File: config.mk
export PLATFORM = asap7
export DESIGN_NAME = icache_refill_flat
export DESIGN_NICKNAME = d
export VERILOG_FILES = /design/src/rtl/icache_refill_if.sv /design/src/rtl/icache_refill.sv /design/src/flat_wrapper.sv
export SDC_FILE = /design/constraint.sdc
export NUM_CORES = 1
export LEC_CHECK = 0
export BUFFER_PORTS_ARGS = -buffer_cell BUFx2_ASAP7_75t_R
export CAP_MARGIN = 30
export CORE_ASPECT_RATIO = 0.7
export CORE_MARGIN = 2.5
export CORE_UTILIZATION = 25
export CORNER = BC
export DETAILED_ROUTE_END_ITERATION = 10
export GPL_TIMING_DRIVEN = 0
export PLACE_DENSITY = 0.44
export REMOVE_ABC_BUFFERS = 1
export SYNTH_ARGS = -nofsm -noshare
export SYNTH_HDL_FRONTEND = slang
export SYNTH_SLANG_ARGS = --single-unit
File: constraint.sdc
# times in ps, capacitances in fF
create_clock -name clk -period 240 [get_ports clk]
set_input_delay 24 -clock clk [delete_from_list [all_inputs] [get_ports clk]]
set_output_delay 24 -clock clk [all_outputs]
set_load 1 [all_outputs]
File: src/rtl/icache_refill_if.sv
// icache_refill_if: miss, memory-read and line-delivery signals of the refill engine
interface icache_refill_if #(
   parameter int ADDR_WIDTH  = 32,
   parameter int DATA_WIDTH  = 32,
   parameter int BLOCK_WIDTH = 3
);
   localparam int LINE_WIDTH = (1 << BLOCK_WIDTH) * DATA_WIDTH;
   logic                  miss_req;
   logic [ADDR_WIDTH-1:0] miss_addr;
   logic                  miss_ready;
   logic                  mem_req;
   logic [ADDR_WIDTH-1:0] mem_addr;
   logic                  mem_ack;
   logic [DATA_WIDTH-1:0] mem_rdata;
   logic                  mem_err;
   logic                  line_valid;
   logic                  line_err;
   logic [ADDR_WIDTH-1:0] line_addr;
   logic [LINE_WIDTH-1:0] line_data;
   modport master (
      output miss_req, miss_addr, mem_ack, mem_rdata, mem_err,
      input  miss_ready, mem_req, mem_addr, line_valid, line_err, line_addr, line_data
   );
   modport slave (
      input  miss_req, miss_addr, mem_ack, mem_rdata, mem_err,
      output miss_ready, mem_req, mem_addr, line_valid, line_err, line_addr, line_data
   );
endinterface

File: src/rtl/icache_refill.sv
// icache_refill: fetches one cache line as sequential word reads and delivers it whole
module icache_refill #(
   parameter int ADDR_WIDTH  = 32,
   parameter int DATA_WIDTH  = 32,
   parameter int BLOCK_WIDTH = 3
) (
   input logic clk,
   input logic rst,
   icache_refill_if.slave bus
);
   localparam int BLOCK_SIZE = 1 << BLOCK_WIDTH;
   localparam int LINE_WIDTH = BLOCK_SIZE * DATA_WIDTH;
   localparam int OFFS_WIDTH = BLOCK_WIDTH + 2;
   typedef enum logic [1:0] {IDLE, FILL, DONE, ERR} state_t;
   state_t                 state, state_nx;
   logic [BLOCK_WIDTH-1:0] cnt;
   logic [ADDR_WIDTH-1:0]  line_addr;
   logic [LINE_WIDTH-1:0]  line_data;
   logic                   last;
   logic                   accept;
   logic                   word_ok;
   always_ff @(posedge clk or negedge rst)
      if (!rst) state <= IDLE;
      else      state <= state_nx;
   always_comb begin
      last           = cnt == BLOCK_WIDTH'(BLOCK_SIZE - 1);
      accept         = state == IDLE && bus.miss_req;
      word_ok        = state == FILL && bus.mem_ack && !bus.mem_err;
      state_nx       = state == IDLE ? (bus.miss_req ? FILL : IDLE)
                     : state == FILL ? (!bus.mem_ack ? FILL : bus.mem_err ? ERR : last ? DONE : FILL)
                     : IDLE;
      bus.miss_ready = state == IDLE;
      bus.mem_req    = state == FILL;
      bus.line_valid = state == DONE;
      bus.line_err   = state == ERR;
      bus.mem_addr   = line_addr + ADDR_WIDTH'({cnt, 2'b00});
      bus.line_addr  = line_addr;
      bus.line_data  = line_data;
   end
   // The counter wraps to zero after the last word, ready for the next fill.
   always_ff @(posedge clk or negedge rst)
      if (!rst) begin
         cnt       <= '0;
         line_addr <= '0;
         line_data <= '0;
      end else if (accept) begin
         cnt       <= '0;
         line_addr <= {bus.miss_addr[ADDR_WIDTH-1:OFFS_WIDTH], {OFFS_WIDTH{1'b0}}};
      end else if (word_ok) begin
         cnt                             <= cnt + BLOCK_WIDTH'(1);
         line_data[cnt*DATA_WIDTH +: DATA_WIDTH] <= bus.mem_rdata;
      end
endmodule

File: src/flat_wrapper.sv
// flat-port wrapper written by rule: the top's interface ports become plain ports
module icache_refill_flat 
#(
   parameter int ADDR_WIDTH  = 32,
   parameter int DATA_WIDTH  = 32,
   parameter int BLOCK_WIDTH = 3
)
  (clk, rst, bus_miss_req, bus_miss_addr, bus_mem_ack, bus_mem_rdata, bus_mem_err, bus_miss_ready, bus_mem_req, bus_mem_addr, bus_line_valid, bus_line_err, bus_line_addr, bus_line_data);
  icache_refill_if #(.ADDR_WIDTH(ADDR_WIDTH), .DATA_WIDTH(DATA_WIDTH), .BLOCK_WIDTH(BLOCK_WIDTH)) bus_i ();
  input logic clk;
  input logic rst;
  input wire logic [$bits(bus_i.miss_req)-1:0] bus_miss_req;
  input wire logic [$bits(bus_i.miss_addr)-1:0] bus_miss_addr;
  input wire logic [$bits(bus_i.mem_ack)-1:0] bus_mem_ack;
  input wire logic [$bits(bus_i.mem_rdata)-1:0] bus_mem_rdata;
  input wire logic [$bits(bus_i.mem_err)-1:0] bus_mem_err;
  output wire logic [$bits(bus_i.miss_ready)-1:0] bus_miss_ready;
  output wire logic [$bits(bus_i.mem_req)-1:0] bus_mem_req;
  output wire logic [$bits(bus_i.mem_addr)-1:0] bus_mem_addr;
  output wire logic [$bits(bus_i.line_valid)-1:0] bus_line_valid;
  output wire logic [$bits(bus_i.line_err)-1:0] bus_line_err;
  output wire logic [$bits(bus_i.line_addr)-1:0] bus_line_addr;
  output wire logic [$bits(bus_i.line_data)-1:0] bus_line_data;
  assign bus_i.miss_req = bus_miss_req;
  assign bus_i.miss_addr = bus_miss_addr;
  assign bus_i.mem_ack = bus_mem_ack;
  assign bus_i.mem_rdata = bus_mem_rdata;
  assign bus_i.mem_err = bus_mem_err;
  assign bus_miss_ready = bus_i.miss_ready;
  assign bus_mem_req = bus_i.mem_req;
  assign bus_mem_addr = bus_i.mem_addr;
  assign bus_line_valid = bus_i.line_valid;
  assign bus_line_err = bus_i.line_err;
  assign bus_line_addr = bus_i.line_addr;
  assign bus_line_data = bus_i.line_data;
  icache_refill #(.ADDR_WIDTH(ADDR_WIDTH), .DATA_WIDTH(DATA_WIDTH), .BLOCK_WIDTH(BLOCK_WIDTH)) u_core (.clk(clk), .rst(rst), .bus(bus_i));
endmodule
# Word-level counts from Yosys, hierarchy flattened
# Index checks and enable logic that the tools add are counted.
# W data, S select, Z words.
# word_totals
regBits	288
in_bits	69
wordCells	30
# op_classes
add_sub_neg	3
eq_ne	4
n_shift	2
muxes	9
bitwise_logic	1
n_reduce_logical	7
# ops
cell	n
$bwmux W256	1
$shift A32 B34 Y256 const A	1
$shiftx A32 B34 Y256	1
$neg A8 Y34	1
$add A32 B5 Y32	1
$mux W2	5
$mux W3	2
$eq A2 B2 Y1 const B	2
$add A3 B1 Y3 const B	1
$eq A3 B3 Y1 const B	1
$logic_and A1 B1 Y1	3
$eq A2 B1 Y1 const B	1
$logic_not A2 Y1	1
$reduce_and A2 Y1	1
$reduce_bool A2 Y1	1
$logic_not A1 Y1	1
$mux W1	1
$not A1 Y1	1

# Longest topological paths before layout
# Gate-level depths: netlist (run 1).
# depth
word_depth	6
ltp_mapped	7

# Least setup slack after synthesis (run 1)
# OpenSTA, ideal clock, no wires.
# synth_timing
path_kind	flip-flop to flip-flop
from	register u_core.state[0]
to	register u_core.line_data[142] (netlist: u_core.bus.line_data[142])
setup_time_ps	14.8
arrival_time_ps	187.6
required_ps	225.2
slack_ps	37.6
path_stages_with_launch	7
path_buffers	2
period_less_slack_ps	202.4
path_cell_list	DFFASRHQNx1 -> INVx1 -> AND5x2 -> BUFx2 -> BUFx2 -> AND3x1 -> AO21x1
# synth_via
elab_chain_len	4
word_cells_on_any_way	7
# synth_lines
item	line_no	rtl
start: declaration	icache_refill.sv:15	state_t state, state_nx;
start signal: assignment	icache_refill.sv:24	else state <= state_nx;
$eq A2 B1 Y1 or $logic_not A2 Y1 (tied branches)	icache_refill.sv:28, icache_refill.sv:27	
$logic_and A1 B1 Y1, on equally long branches	icache_refill.sv:28, icache_refill.sv:27	
$logic_and A1 B1 Y1 or $not A1 Y1 (tied branches)	-	
$reduce_and A2 Y1 (no line) *	-	
end signal: indexed assignment	icache_refill.sv:51	line_data[cnt*DATA_WIDTH +: DATA_WIDTH] <= bus.mem_rdata;
end: declaration	icache_refill.sv:18	logic [LINE_WIDTH-1:0] line_data;
# Mark *: on every way between the ends. The rest lies on a longest branch, timed or not.
# A chain may end at the register's enable or synchronous reset.

# Final worst setup path (run 1)
# layout_timing
from	register u_core.cnt[0]
to	register u_core.line_data[228] (netlist: u_core.bus.line_data[228])
# layout_via
elab_chain_len	3
word_cells_on_any_way	4
# layout_lines
item	line_no	rtl
start: declaration	icache_refill.sv:16	logic [BLOCK_WIDTH-1:0] cnt;
start signal: assignment	icache_refill.sv:50	cnt <= cnt + BLOCK_WIDTH'(1);
$neg A8 Y34 *	icache_refill.sv:51	
$shiftx A32 B34 Y256 or $shift A32 B34 Y256 (tied branches)	icache_refill.sv:51	
$bwmux W256 *	icache_refill.sv:51	
# Marked as above.

==> run metrics, run 1 <==
vias in the first global route 13,500; Total Routing Usage GR around 7.5%; worst r2r path cells 9; H-tree levels 1; sequential share of power 36.0%; core area about 730 um^2; failing checks negative setup slack; routed wire length 7090 um; Max Cap Violations 0; setup ws final -3.42 ps; clk sinks 288; Total Nets Final around 2,200; Mapped Area 184 um^2; Avg WL per Cell about 3 um; Critical Path Source Type flip-flop; Hold Path Cell Cnt 5; Hold Startpoint bus_miss_addr[8]; commonest cells after routing, fill and taps aside BUFx2 (561), INVx1 (288), DFFASRHQNx1 (288), TIEHIx1 (288), AO21x1 (251); row count 83; largest net degree at the start of global routing 89; Setup CP Type flip-flop to flip-flop; commonest non-fill, non-tap cell in the layout BUFx2; Psw about 2400 uW; hpwl dp around 4700 um; first-pass GRT wire length approximately 9500 um; M3 wire length a little over 3000 um; worst-skew pair later-pin latency approximately 70 ps; Final Non-Filler Cells between 2,000 and 2,500; synthesized area per cell ~0.14 um^2; clk buf depth 3; Leakage roughly 0.15 uW; Die Ht ~28 um; vias between 15,000 and 20,000; largest family of logic cells by synthesized area simple AND/OR/NAND/NOR gates; minimum clock period after layout approximately 240 ps; unrepaired setup endpoints after global routing true; Critical Path End Type flip-flop; reg-to-reg slack, setup -3 ps; XOR/XNOR share of the synthesized area 0.0870%; clk root buf BUFx8; top routing layer used M6; endpoints failing setup 9; relative max-transition margin approximately an eighth; M4 routed WL about 810 um; die area around 1000 um^2; VDD IR-drop max about 10 mV; Sw Share between 30 and 40%; HP Class input pin to flip-flop; Comb power frac about 41%; port buffer count 380; sequential-to-total area share from yosys stat about three fifths; synthesized flop and latch total roughly 290; final hold vios 0; Clk pwr share 22.6%; M2 WL 2810 um; gp weighted congestion 0.524; Highest Clock Rate just over 4000 MHz; share of layout cells above drive strength 1 ~36%; YS warnings 1; num ports between 300 and 400; ant diodes 0; antenna viol nets, final 0; grt ovf 0; die span in x approximately 37 um; pwr dens 26,600 nW/um^2; vias per inst between 6 and 7; simple-gate share of the synthesized area 15.0%; placed cells 2,087; synth-to-layout area growth 41.1%; DRC Markers 0; synth unique cells 20; CP required 296 ps; Num CTS Buffers 18; worst endpoint data arrival time around 300 ps; RR Endpoint u_core.bus.line_data[228]; clock transition at the registers of the reported paths between 15 and 20 ps; CTS tree done; First DRT Iteration DRCs approximately 200; Worst R2R Start u_core.cnt[0]; Initial Utilization approximately a quarter; Worst-Margin Slew between 200 and 300 ps; Adder-Cell Fraction of Synth Area 0%; outcome complete, but fails checks; Internal Power ~4500 uW; cell count after synthesis about 1,300; crit-path max FO 8; Clock Skews 8.54 ps; Tcrit/Tclk final 101%; Initial DRT Pass Iterations 4; post-synthesis compound-gate area fraction ~14%; worst hold path endpoint u_core.bus.line_addr[8]; Power Total between 6000 and 7000 uW; max-slew violation count 0
-- cell usage after synthesis, drive strengths merged --
master,number,area (um^2)
AND2,34,2.97
AND3,226,19.8
AND5,3,0.525
AO21,251,22.0
BUF,118,9.00
DFFASRHQN,288,109
INV,290,12.7
NAND2,41,3.59
NOR2,3,0.262
OA21,35,3.57
OR2,2,0.175
OR3,2,0.175
OR4,1,0.102
OR5,1,0.117
TIEHI,1,0.0437
TIELO,1,0.0437
XNOR2,1,0.160
-- worst max-delay path, cell delays in order (launching register included) --
cell	delay [ps]
DFFASRHQNx1	50
BUFx3	20
OR3x1	23
OR5x2	38
BUFx6f	18
BUFx10	23
BUFx3	14
NAND2x1	6
OA21x2	16
BUFx2	12
-- sequential cells by signal (all words and copies together) (netlist names) --
register	count
u_core.cnt	3
u_core.bus.line_data	256
u_core.bus.line_addr	27
u_core.state	2
-- per-stage QoR --
step           TNS, ps  hold WS [ps]  worst slack [ps]  area (um^2)  utilization (%)
5_1_grt           -110        0.0740             -7.07          260             35.8
4_1_cts              0         0.203              1.14          253             34.9
3_5_place_dp    -15490          16.9              -139          229             31.6
6_report         -14.5         0.105             -3.42          260             35.8
3_3_place_gp   -118386          40.7              -316          222             30.6
2_1_floorplan   -27581          7.10              -147          188                -
-- area by class of cell --
class	count	area (um^2)
Tap cell	208	6.07
Sequential cell	288	109
Timing Repair Buffer	654	55.5
Inverter	290	12.7
Clock inverter	4	0.860
Tie cell	295	12.9
Fill cell	3633	466
Clock buffer	28	7.26
Multi-Input combinational cell	604	55.5
-- logic make-up (layout without fill, tap and decap cells) --
kind of cell | Yosys count | in the layout
compound gates | 286 | 286
other cells | 2 | 295
xor+xnor | 1 | 1
buf+inv | 408 | 976
simple gates | 313 | 317
flops | 288 | 288
-- worst max path at each step --
stage	from	slack [ps]	cells after the start	endpoint
global placement	u_core.cnt[2]	-316	3	u_core.bus.line_data[200]
global route	u_core.cnt[0]	-7	9	u_core.bus.line_data[228]
CTS	u_core.cnt[0]	1	5	u_core.bus.line_data[247]
finish	u_core.cnt[0]	-3	9	u_core.bus.line_data[228]
detailed placement	u_core.state[0]	-139	5	u_core.bus.line_data[127]
floorplan	u_core.cnt[2]	-147	4	u_core.bus.line_data[224]
-- power groups by stage --
stage               clock network (uW)  logic [uW]  registers (uW)
floorplan                            0        1350            2520
global placement                     0        2550            2570
detailed placement                   0        2650            2540
CTS                               1590        2820            2490
global route                      1630        3030            2510
finish                            1560        2860            2490
-- layer usage --
metal | vias up | GRT usage, %
M7 | - | 0
M6 | 0 | 0
M5 | 4 | 2.01
M4 | 280 | 3.65
M3 | 1065 | 14.4
M2 | 9007 | 16.7
M1 | 5446 | -
-- what timing repair did --
item | CTS | global route
endpoints found under the setup margin | 246 | 167
hold endpoints to repair | 410 | 11
pin swaps | 10 | 33
hold buffers | 178 | 2
gates resized for setup | 14 | 23
setup buffers | 19 | 43
gates cloned | 2 | 9
No activity file was read; power rests on OpenSTA's default activity.
==> inputs of run 2 (changes only) <==
MAX_ROUTING_LAYER = M5   (was not set)
PLACE_DENSITY = 0.45   (was 0.44)
==> run 2 against run 1 <==
Against the previous run: the flow still finishes with violations (negative setup slack); highest routed layer is now M5; combinational power decreased by 3%; critical path depth decreased by 2; via count decreased by 3.8%; sequential power about the same; non-clock buffer count decreased by 46; power decreased by 3.7%; worst setup slack improved by 3.3 ps; flip-flop and latch count unchanged; maximum frequency increased by 1.4%; wire length decreased by 2.9%; cell count decreased by 2.2%; sequential share of layout area increased by 0.87 points.
==> run metrics, run 2 (synthesis results as in run 1) <==
DRC Markers 0 (unchanged); M2 WL 2770 um (was 2810 um); commonest non-fill, non-tap cell in the layout BUFx2 (unchanged); clk buf depth 3 (unchanged); ant diodes 0 (unchanged); port buffer count 380 (unchanged); vias 15,200 (was 15,800); CP required 291 ps (was 296 ps); hpwl dp 4700 um (was 4690 um); Initial DRT Pass Iterations 3 (was 4); minimum clock period after layout 240 ps (was 243 ps); H-tree levels 1 (unchanged); setup ws final -0.114 ps (was -3.42 ps); Avg WL per Cell 2.97 um (was 2.99 um); Num CTS Buffers 17 (was 18); failing checks negative setup slack (unchanged); worst endpoint data arrival time 291 ps (was 299 ps); Hold Startpoint bus_miss_addr[15] (was bus_miss_addr[8]); clock transition at the registers of the reported paths 16 ps (was 19 ps); Highest Clock Rate 4160 MHz (was 4110 MHz); M4 routed WL 738 um (was 807 um); First DRT Iteration DRCs 292 (was 202); core area 726 um^2 (unchanged); num ports 393 (unchanged); row count 83 (unchanged); Leakage 0.139 uW (was 0.145 uW); M3 wire length 3050 um (was 3120 um); VDD IR-drop max 11.0 mV (was 10.3 mV); Critical Path End Type flip-flop (unchanged); Reg area 109 um^2 (unchanged); Setup CP Type flip-flop to flip-flop (unchanged); Total Routing Usage GR 9.88% (was 7.51%); clk sinks 288 (unchanged); pwr dens 26,100 nW/um^2 (was 26,600 nW/um^2); gp weighted congestion 0.568 (was 0.524); antenna viol nets, final 0 (unchanged); routed wire length 6890 um (was 7090 um); placed cells 2,090 (was 2,087); CTS tree done (unchanged); crit-path cells OR3x1 > OR5x2 > BUFx6f > BUFx16f > BUFx6f > NAND2x2 > OA21x2 (was BUFx3 > OR3x1 > OR5x2 > BUFx6f > BUFx10 > BUFx3 > NAND2x1 > OA21x2 > BUFx2); area of the multi-input gates 55.1 um^2 (was 55.5 um^2); HP Class input pin to flip-flop (unchanged); first-pass GRT wire length 9530 um (was 9450 um); unrepaired setup endpoints after global routing true (unchanged); vias in the first global route 13,400 (was 13,500); Power Total 6650 uW (was 6900 uW); die area 1040 um^2 (unchanged); Tcrit/Tclk final 100% (was 101%); reg-to-reg slack, setup -0.1 ps (was -3 ps); max reg flops 256 (unchanged); CP peak stage delay 57 ps (was 50 ps); most used cell, CP BUFx6f (was BUFx3); Critical Path Source Type flip-flop (unchanged); Worst R2R Start u_core.cnt[0] (unchanged); largest reg by FF count u_core.bus.line_data (unchanged); Clock Skews 9.22 ps (was 8.54 ps); Top Registers u_core.bus.line_data (256), u_core.bus.line_addr (27), u_core.cnt (3) (unchanged); synth-to-layout area growth 38.2% (was 41.1%); share of layout cells above drive strength 1 34.7% (was 36.2%); # fillers 3,622 (was 3,633); largest net degree at the start of global routing 84 (was 89); Total Nets Final 2,171 (was 2,220); crit-path max FO 5 (was 8); Worst-Margin Slew 274 ps (was 281 ps); worst-skew pair later-pin latency 70 ps (about the same); final hold vios 0 (unchanged); Hold Path Cell Cnt 5 (unchanged); die span in x 37.5 um (unchanged); relative max-transition margin 14.2% (was 12.2%); Initial Utilization 25.4% (unchanged); TNS Setup -0.114 ps (was -14.5 ps); clk root buf BUFx8 (unchanged); grt ovf 0 (unchanged); commonest cells after routing, fill and taps aside BUFx2 (545), INVx1 (288), DFFASRHQNx1 (288), TIEHIx1 (288), AO21x1 (251) (was BUFx2 (561), INVx1 (288), DFFASRHQNx1 (288), TIEHIx1 (288), AO21x1 (251)); Max Cap Violations 0 (unchanged); RR Endpoint u_core.bus.line_data[245] (was u_core.bus.line_data[228]); vias per inst 6.55 (was 6.66); Die Ht 27.7 um (unchanged); outcome complete, but fails checks (unchanged); Slowest cell on crit path DFFASRHQNx1 (unchanged); worst hold path endpoint u_core.bus.line_addr[15] (was u_core.bus.line_addr[8]); max-slew violation count 0 (unchanged); Final Non-Filler Cells 2,319 (was 2,371); endpoints failing setup 1 (was 9); worst r2r path cells 7 (was 9)
run 2: changes by cell type in the layout (fill, tap and decap cells not counted), moves of 2 or more:
| cell | change |
|---|---|
| AND2x2 | +2 |
| AND2x4 | -2 |
| BUFx2 | -16 |
| BUFx3 | -30 |
| BUFx6f | -2 |
| BUFx8 | -4 |
| INVx4 | +2 |
| NAND2x1 | -2 |
| NAND2x2 | +2 |
run 2: timing repair:
item | CTS | global route
endpoints found under the hold margin | 368 | 1
hold buffers | 164 | 1
setup endpoints to repair | 239 | 106
pin swaps | 13 | 4
gates cloned | 3 | 1
setup buffers | 23 | 10
run 2: how the worst max path moves through the flow:
stage	end	start	slack, ps
global route	u_core.bus.line_data[233]	u_core.cnt[0]	-3
global placement	u_core.bus.line_data[201]	u_core.cnt[2]	-321
floorplan	u_core.bus.line_data[224]	u_core.cnt[2]	-147
CTS	u_core.bus.line_data[243]	u_core.cnt[2]	-3
finish	u_core.bus.line_data[245]	u_core.cnt[0]	-0.1
detailed placement	u_core.bus.line_data[98]	u_core.state[0]	-129
run 2: critical path: cells and delay by family, from the launching register on:
kind / cells / cell delay (ps)
AOI/OAI and AO/OA: 1 / 16
buffers and inverters: 3 / 52
DFF: 1 / 57
and+or+nand+nor: 3 / 82
run 2: power breakdown:
part           internal [uW]  leakage, uW  switching, uW
clock                    708      0.00623            674
sequential              2310       0.0313            179
combinational           1320        0.102           1460
run 2: metrics by stage:
| stage | instance area, um^2 | worst slack, ps | hold slack [ps] | util, % |
|---|---|---|---|---|
| 3_3_place_gp | 222 | -321 | 40.6 | 30.6 |
| 3_5_place_dp | 230 | -129 | 36.0 | 31.7 |
| 5_1_grt | 255 | -2.58 | 0.0859 | 35.1 |
| 6_report | 255 | -0.114 | 0.522 | 35.1 |
| 4_1_cts | 254 | -3.17 | 0.00279 | 34.9 |
| 2_1_floorplan | 188 | -147 | 7.10 | - |
run 2: final cells by class:
| class | instances | area share [%] |
|---|---|---|
| clock buffers | 23 | 2.35 |
| clock inverters | 5 | 0.269 |
| inverters | 290 | 4.99 |
| multi-input cells | 602 | 21.6 |
| flip-flops and latches | 288 | 42.9 |
| well taps | 208 | 2.38 |
| tie cells | 295 | 5.07 |
| repair buffers | 608 | 20.4 |
run 2: layer usage:
layer	share of wire [%]	vias up	global-route usage [%]
M1	-	5340	-
M2	40	8647	17.8
M3	44	945	14.2
M4	11	267	3.47
M5	4.8	0	1.78
M6	0	0	-
M7	0	-	-
==> inputs of run 3 (changes only) <==
PLACE_DENSITY = not set   (was 0.45)
==> run 3 against run 2 <==
Against the previous run: the flow still finishes with violations (negative setup slack); die area did not move; clock-buffer cell count fell by 1; combinational power rose by 2%; highest routed layer unchanged.
==> run metrics, run 3 (synthesis results as in run 1) <==
outcome complete, but fails checks (unchanged); failing checks negative setup slack (unchanged); Num CTS Buffers 17 (unchanged); max reg flops 256 (unchanged); WP buf/inv 4 (was 3); Tcrit/Tclk final 105% (was 100%); Setup CP Type flip-flop to flip-flop (unchanged); Total Routing Usage GR 9.42% (was 9.88%); endpoints failing setup 33 (was 1); VDD IR-drop max 12.0 mV (was 11.0 mV); commonest cells after routing, fill and taps aside BUFx2 (552), INVx1 (288), DFFASRHQNx1 (288), TIEHIx1 (288), AO21x1 (251) (was BUFx2 (545), INVx1 (288), DFFASRHQNx1 (288), TIEHIx1 (288), AO21x1 (251)); first-pass GRT wire length 9230 um (was 9530 um); pwr dens 26,200 nW/um^2 (was 26,100 nW/um^2); share of layout cells above drive strength 1 35.4% (was 34.7%); M4 routed WL 1120 um (was 738 um); M3 wire length 2890 um (was 3050 um); worst endpoint data arrival time 303 ps (was 291 ps); largest reg by FF count u_core.bus.line_data (unchanged); # fillers 3,310 (was 3,622); crit-path max FO 16 (was 5); vias 15,700 (was 15,200); worst hold margin 0.968 ps (was 0.522 ps); CP delay by family, top simple AND/OR/NAND/NOR gates (unchanged); setup ws final -12.7 ps (was -0.114 ps); Leakage 0.140 uW (was 0.139 uW); Critical Path Source Type flip-flop (unchanged); core area 726 um^2 (unchanged); Max Cap Violations 0 (unchanged); gp weighted congestion 0.584 (was 0.568); M2 WL 2470 um (was 2770 um); synth-to-layout area growth 39.5% (was 38.2%); commonest non-fill, non-tap cell in the layout BUFx2 (unchanged); DRC Markers 0 (unchanged); clk buf depth 3 (unchanged); antenna viol nets, final 0 (unchanged); die area 1040 um^2 (unchanged); Initial Utilization 25.4% (unchanged); Die Ht 27.7 um (unchanged); relative max-transition margin 14.4% (was 14.2%); hpwl dp 4510 um (was 4700 um); CP peak stage delay 47 ps (was 57 ps); clock transition at the registers of the reported paths 15 ps (was 16 ps); vias in the first global route 13,800 (was 13,400); CP required 290 ps (was 291 ps); port buffer count 380 (unchanged); Initial DRT Pass Iterations 4 (was 3); Clock Skews 8.10 ps (was 9.22 ps); clk root buf BUFx8 (unchanged); die span in x 37.5 um (unchanged); top routing layer used M5 (unchanged); clk sinks 288 (unchanged); final hold vios 0 (unchanged); vias per inst 6.68 (was 6.55); CTS tree done (unchanged); largest net degree at the start of global routing 83 (was 84); dpl ws -150 ps (was -129 ps); post-layout util 35.4% (was 35.1%); minimum clock period after layout 253 ps (was 240 ps); routed wire length 6760 um (was 6890 um); Worst-Margin Slew 274 ps (about the same); Slowest cell on crit path DFFASRHQNx1 (unchanged); row count 83 (unchanged); Top Registers u_core.bus.line_data (256), u_core.bus.line_addr (27), u_core.cnt (3) (unchanged); First DRT Iteration DRCs 370 (was 292); num ports 393 (unchanged); ant diodes 0 (unchanged); H-tree levels 1 (unchanged); HP Class input pin to asynchronous set/reset pin (was input pin to flip-flop); grt ovf 0 (unchanged); max-slew violation count 0 (unchanged); Avg WL per Cell 2.88 um (was 2.97 um); worst-skew pair later-pin latency 69 ps (was 70 ps); Total Nets Final 2,196 (was 2,171); unrepaired setup endpoints after global routing true (unchanged); Critical Path End Type flip-flop (unchanged); Highest Clock Rate 3960 MHz (was 4160 MHz); crit-path cells BUFx10 > OR3x1 > OR5x2 > BUFx3 > BUFx6f > BUFx16f > NAND2x2 > OA21x2 (was OR3x1 > OR5x2 > BUFx6f > BUFx16f > BUFx6f > NAND2x2 > OA21x2)
-- run 3: cell count changes in the layout (fill, tap and decap cells not counted), sizes merged --
cell,change
BUF,+22
CKINVDC,+2
AND2,+1
AND5,+1
-- run 3: timing repair --
| item | CTS | global route |
|---|---|---|
| endpoints found under the setup margin | 256 | 207 |
| gates cloned | 4 | 8 |
| resized for setup | 18 | 20 |
| setup buffers | 20 | 29 |
| pin swaps | 10 | 49 |
| endpoints found under the hold margin | 349 | 17 |
| hold buffers | 163 | 9 |
-- run 3: worst paths after layout --
check | cells past startpoint | from | end | slack [ps]
setup reg to reg | 8 | u_core.cnt[2] | u_core.bus.line_data[246] | -13
setup / recovery | 8 | u_core.cnt[2] | u_core.bus.line_data[246] | -13
hold / removal | 5 | rst | u_core.bus.line_data[192] | 1
max in group asynchronous | 6 | rst | u_core.bus.line_data[255] | 131
min in group clk | 4 | bus_mem_rdata[25] | u_core.bus.line_data[249] | 3
hold reg to reg | 2 | u_core.bus.line_data[55] | u_core.bus.line_data[55] | 47
-- run 3: cell type report --
cell class | count | area (um^2) | area share, %
flip-flops and latches | 288 | 109 | 42.5
tie cells | 295 | 12.9 | 5.02
multi-input cells | 604 | 55.5 | 21.6
clock buffers | 22 | 5.90 | 2.30
clock inverters | 7 | 1.39 | 0.539
well taps | 208 | 6.07 | 2.36
repair buffers | 631 | 53.4 | 20.8
inverters | 290 | 12.7 | 4.95
-- run 3: where the power goes --
group          leakage [uW]  switching (uW)  internal (uW)
clock               0.00648             697            715
sequential           0.0313             180           2310
combinational         0.102            1490           1340
-- run 3: stage by stage --
stage | total power, uW | TNS, ps | std cells | cell area [um^2]
floorplan | 3880 | -27581 | 1473 | 188
global placement | 5090 | -113166 | 2061 | 222
detailed placement | 5130 | -21884 | 2082 | 228
CTS | 6680 | -0.508 | 2298 | 251
global route | 6990 | -491 | 2345 | 257
finish | 6740 | -160 | 2345 | 257
-- run 3: metal layers --
| metal | vias to the layer above | GRT usage (%) |
|---|---|---|
| M7 | - | - |
| M6 | 0 | - |
| M5 | 0 | 1.59 |
| M4 | 232 | 4.21 |
| M3 | 1353 | 13.3 |
| M2 | 8686 | 16.5 |
| M1 | 5396 | - |
-- run 3: worst min-delay path, delay by kind of cell --
kind / cells / cell delay [ps]
buffers and inverters: 5 / 64
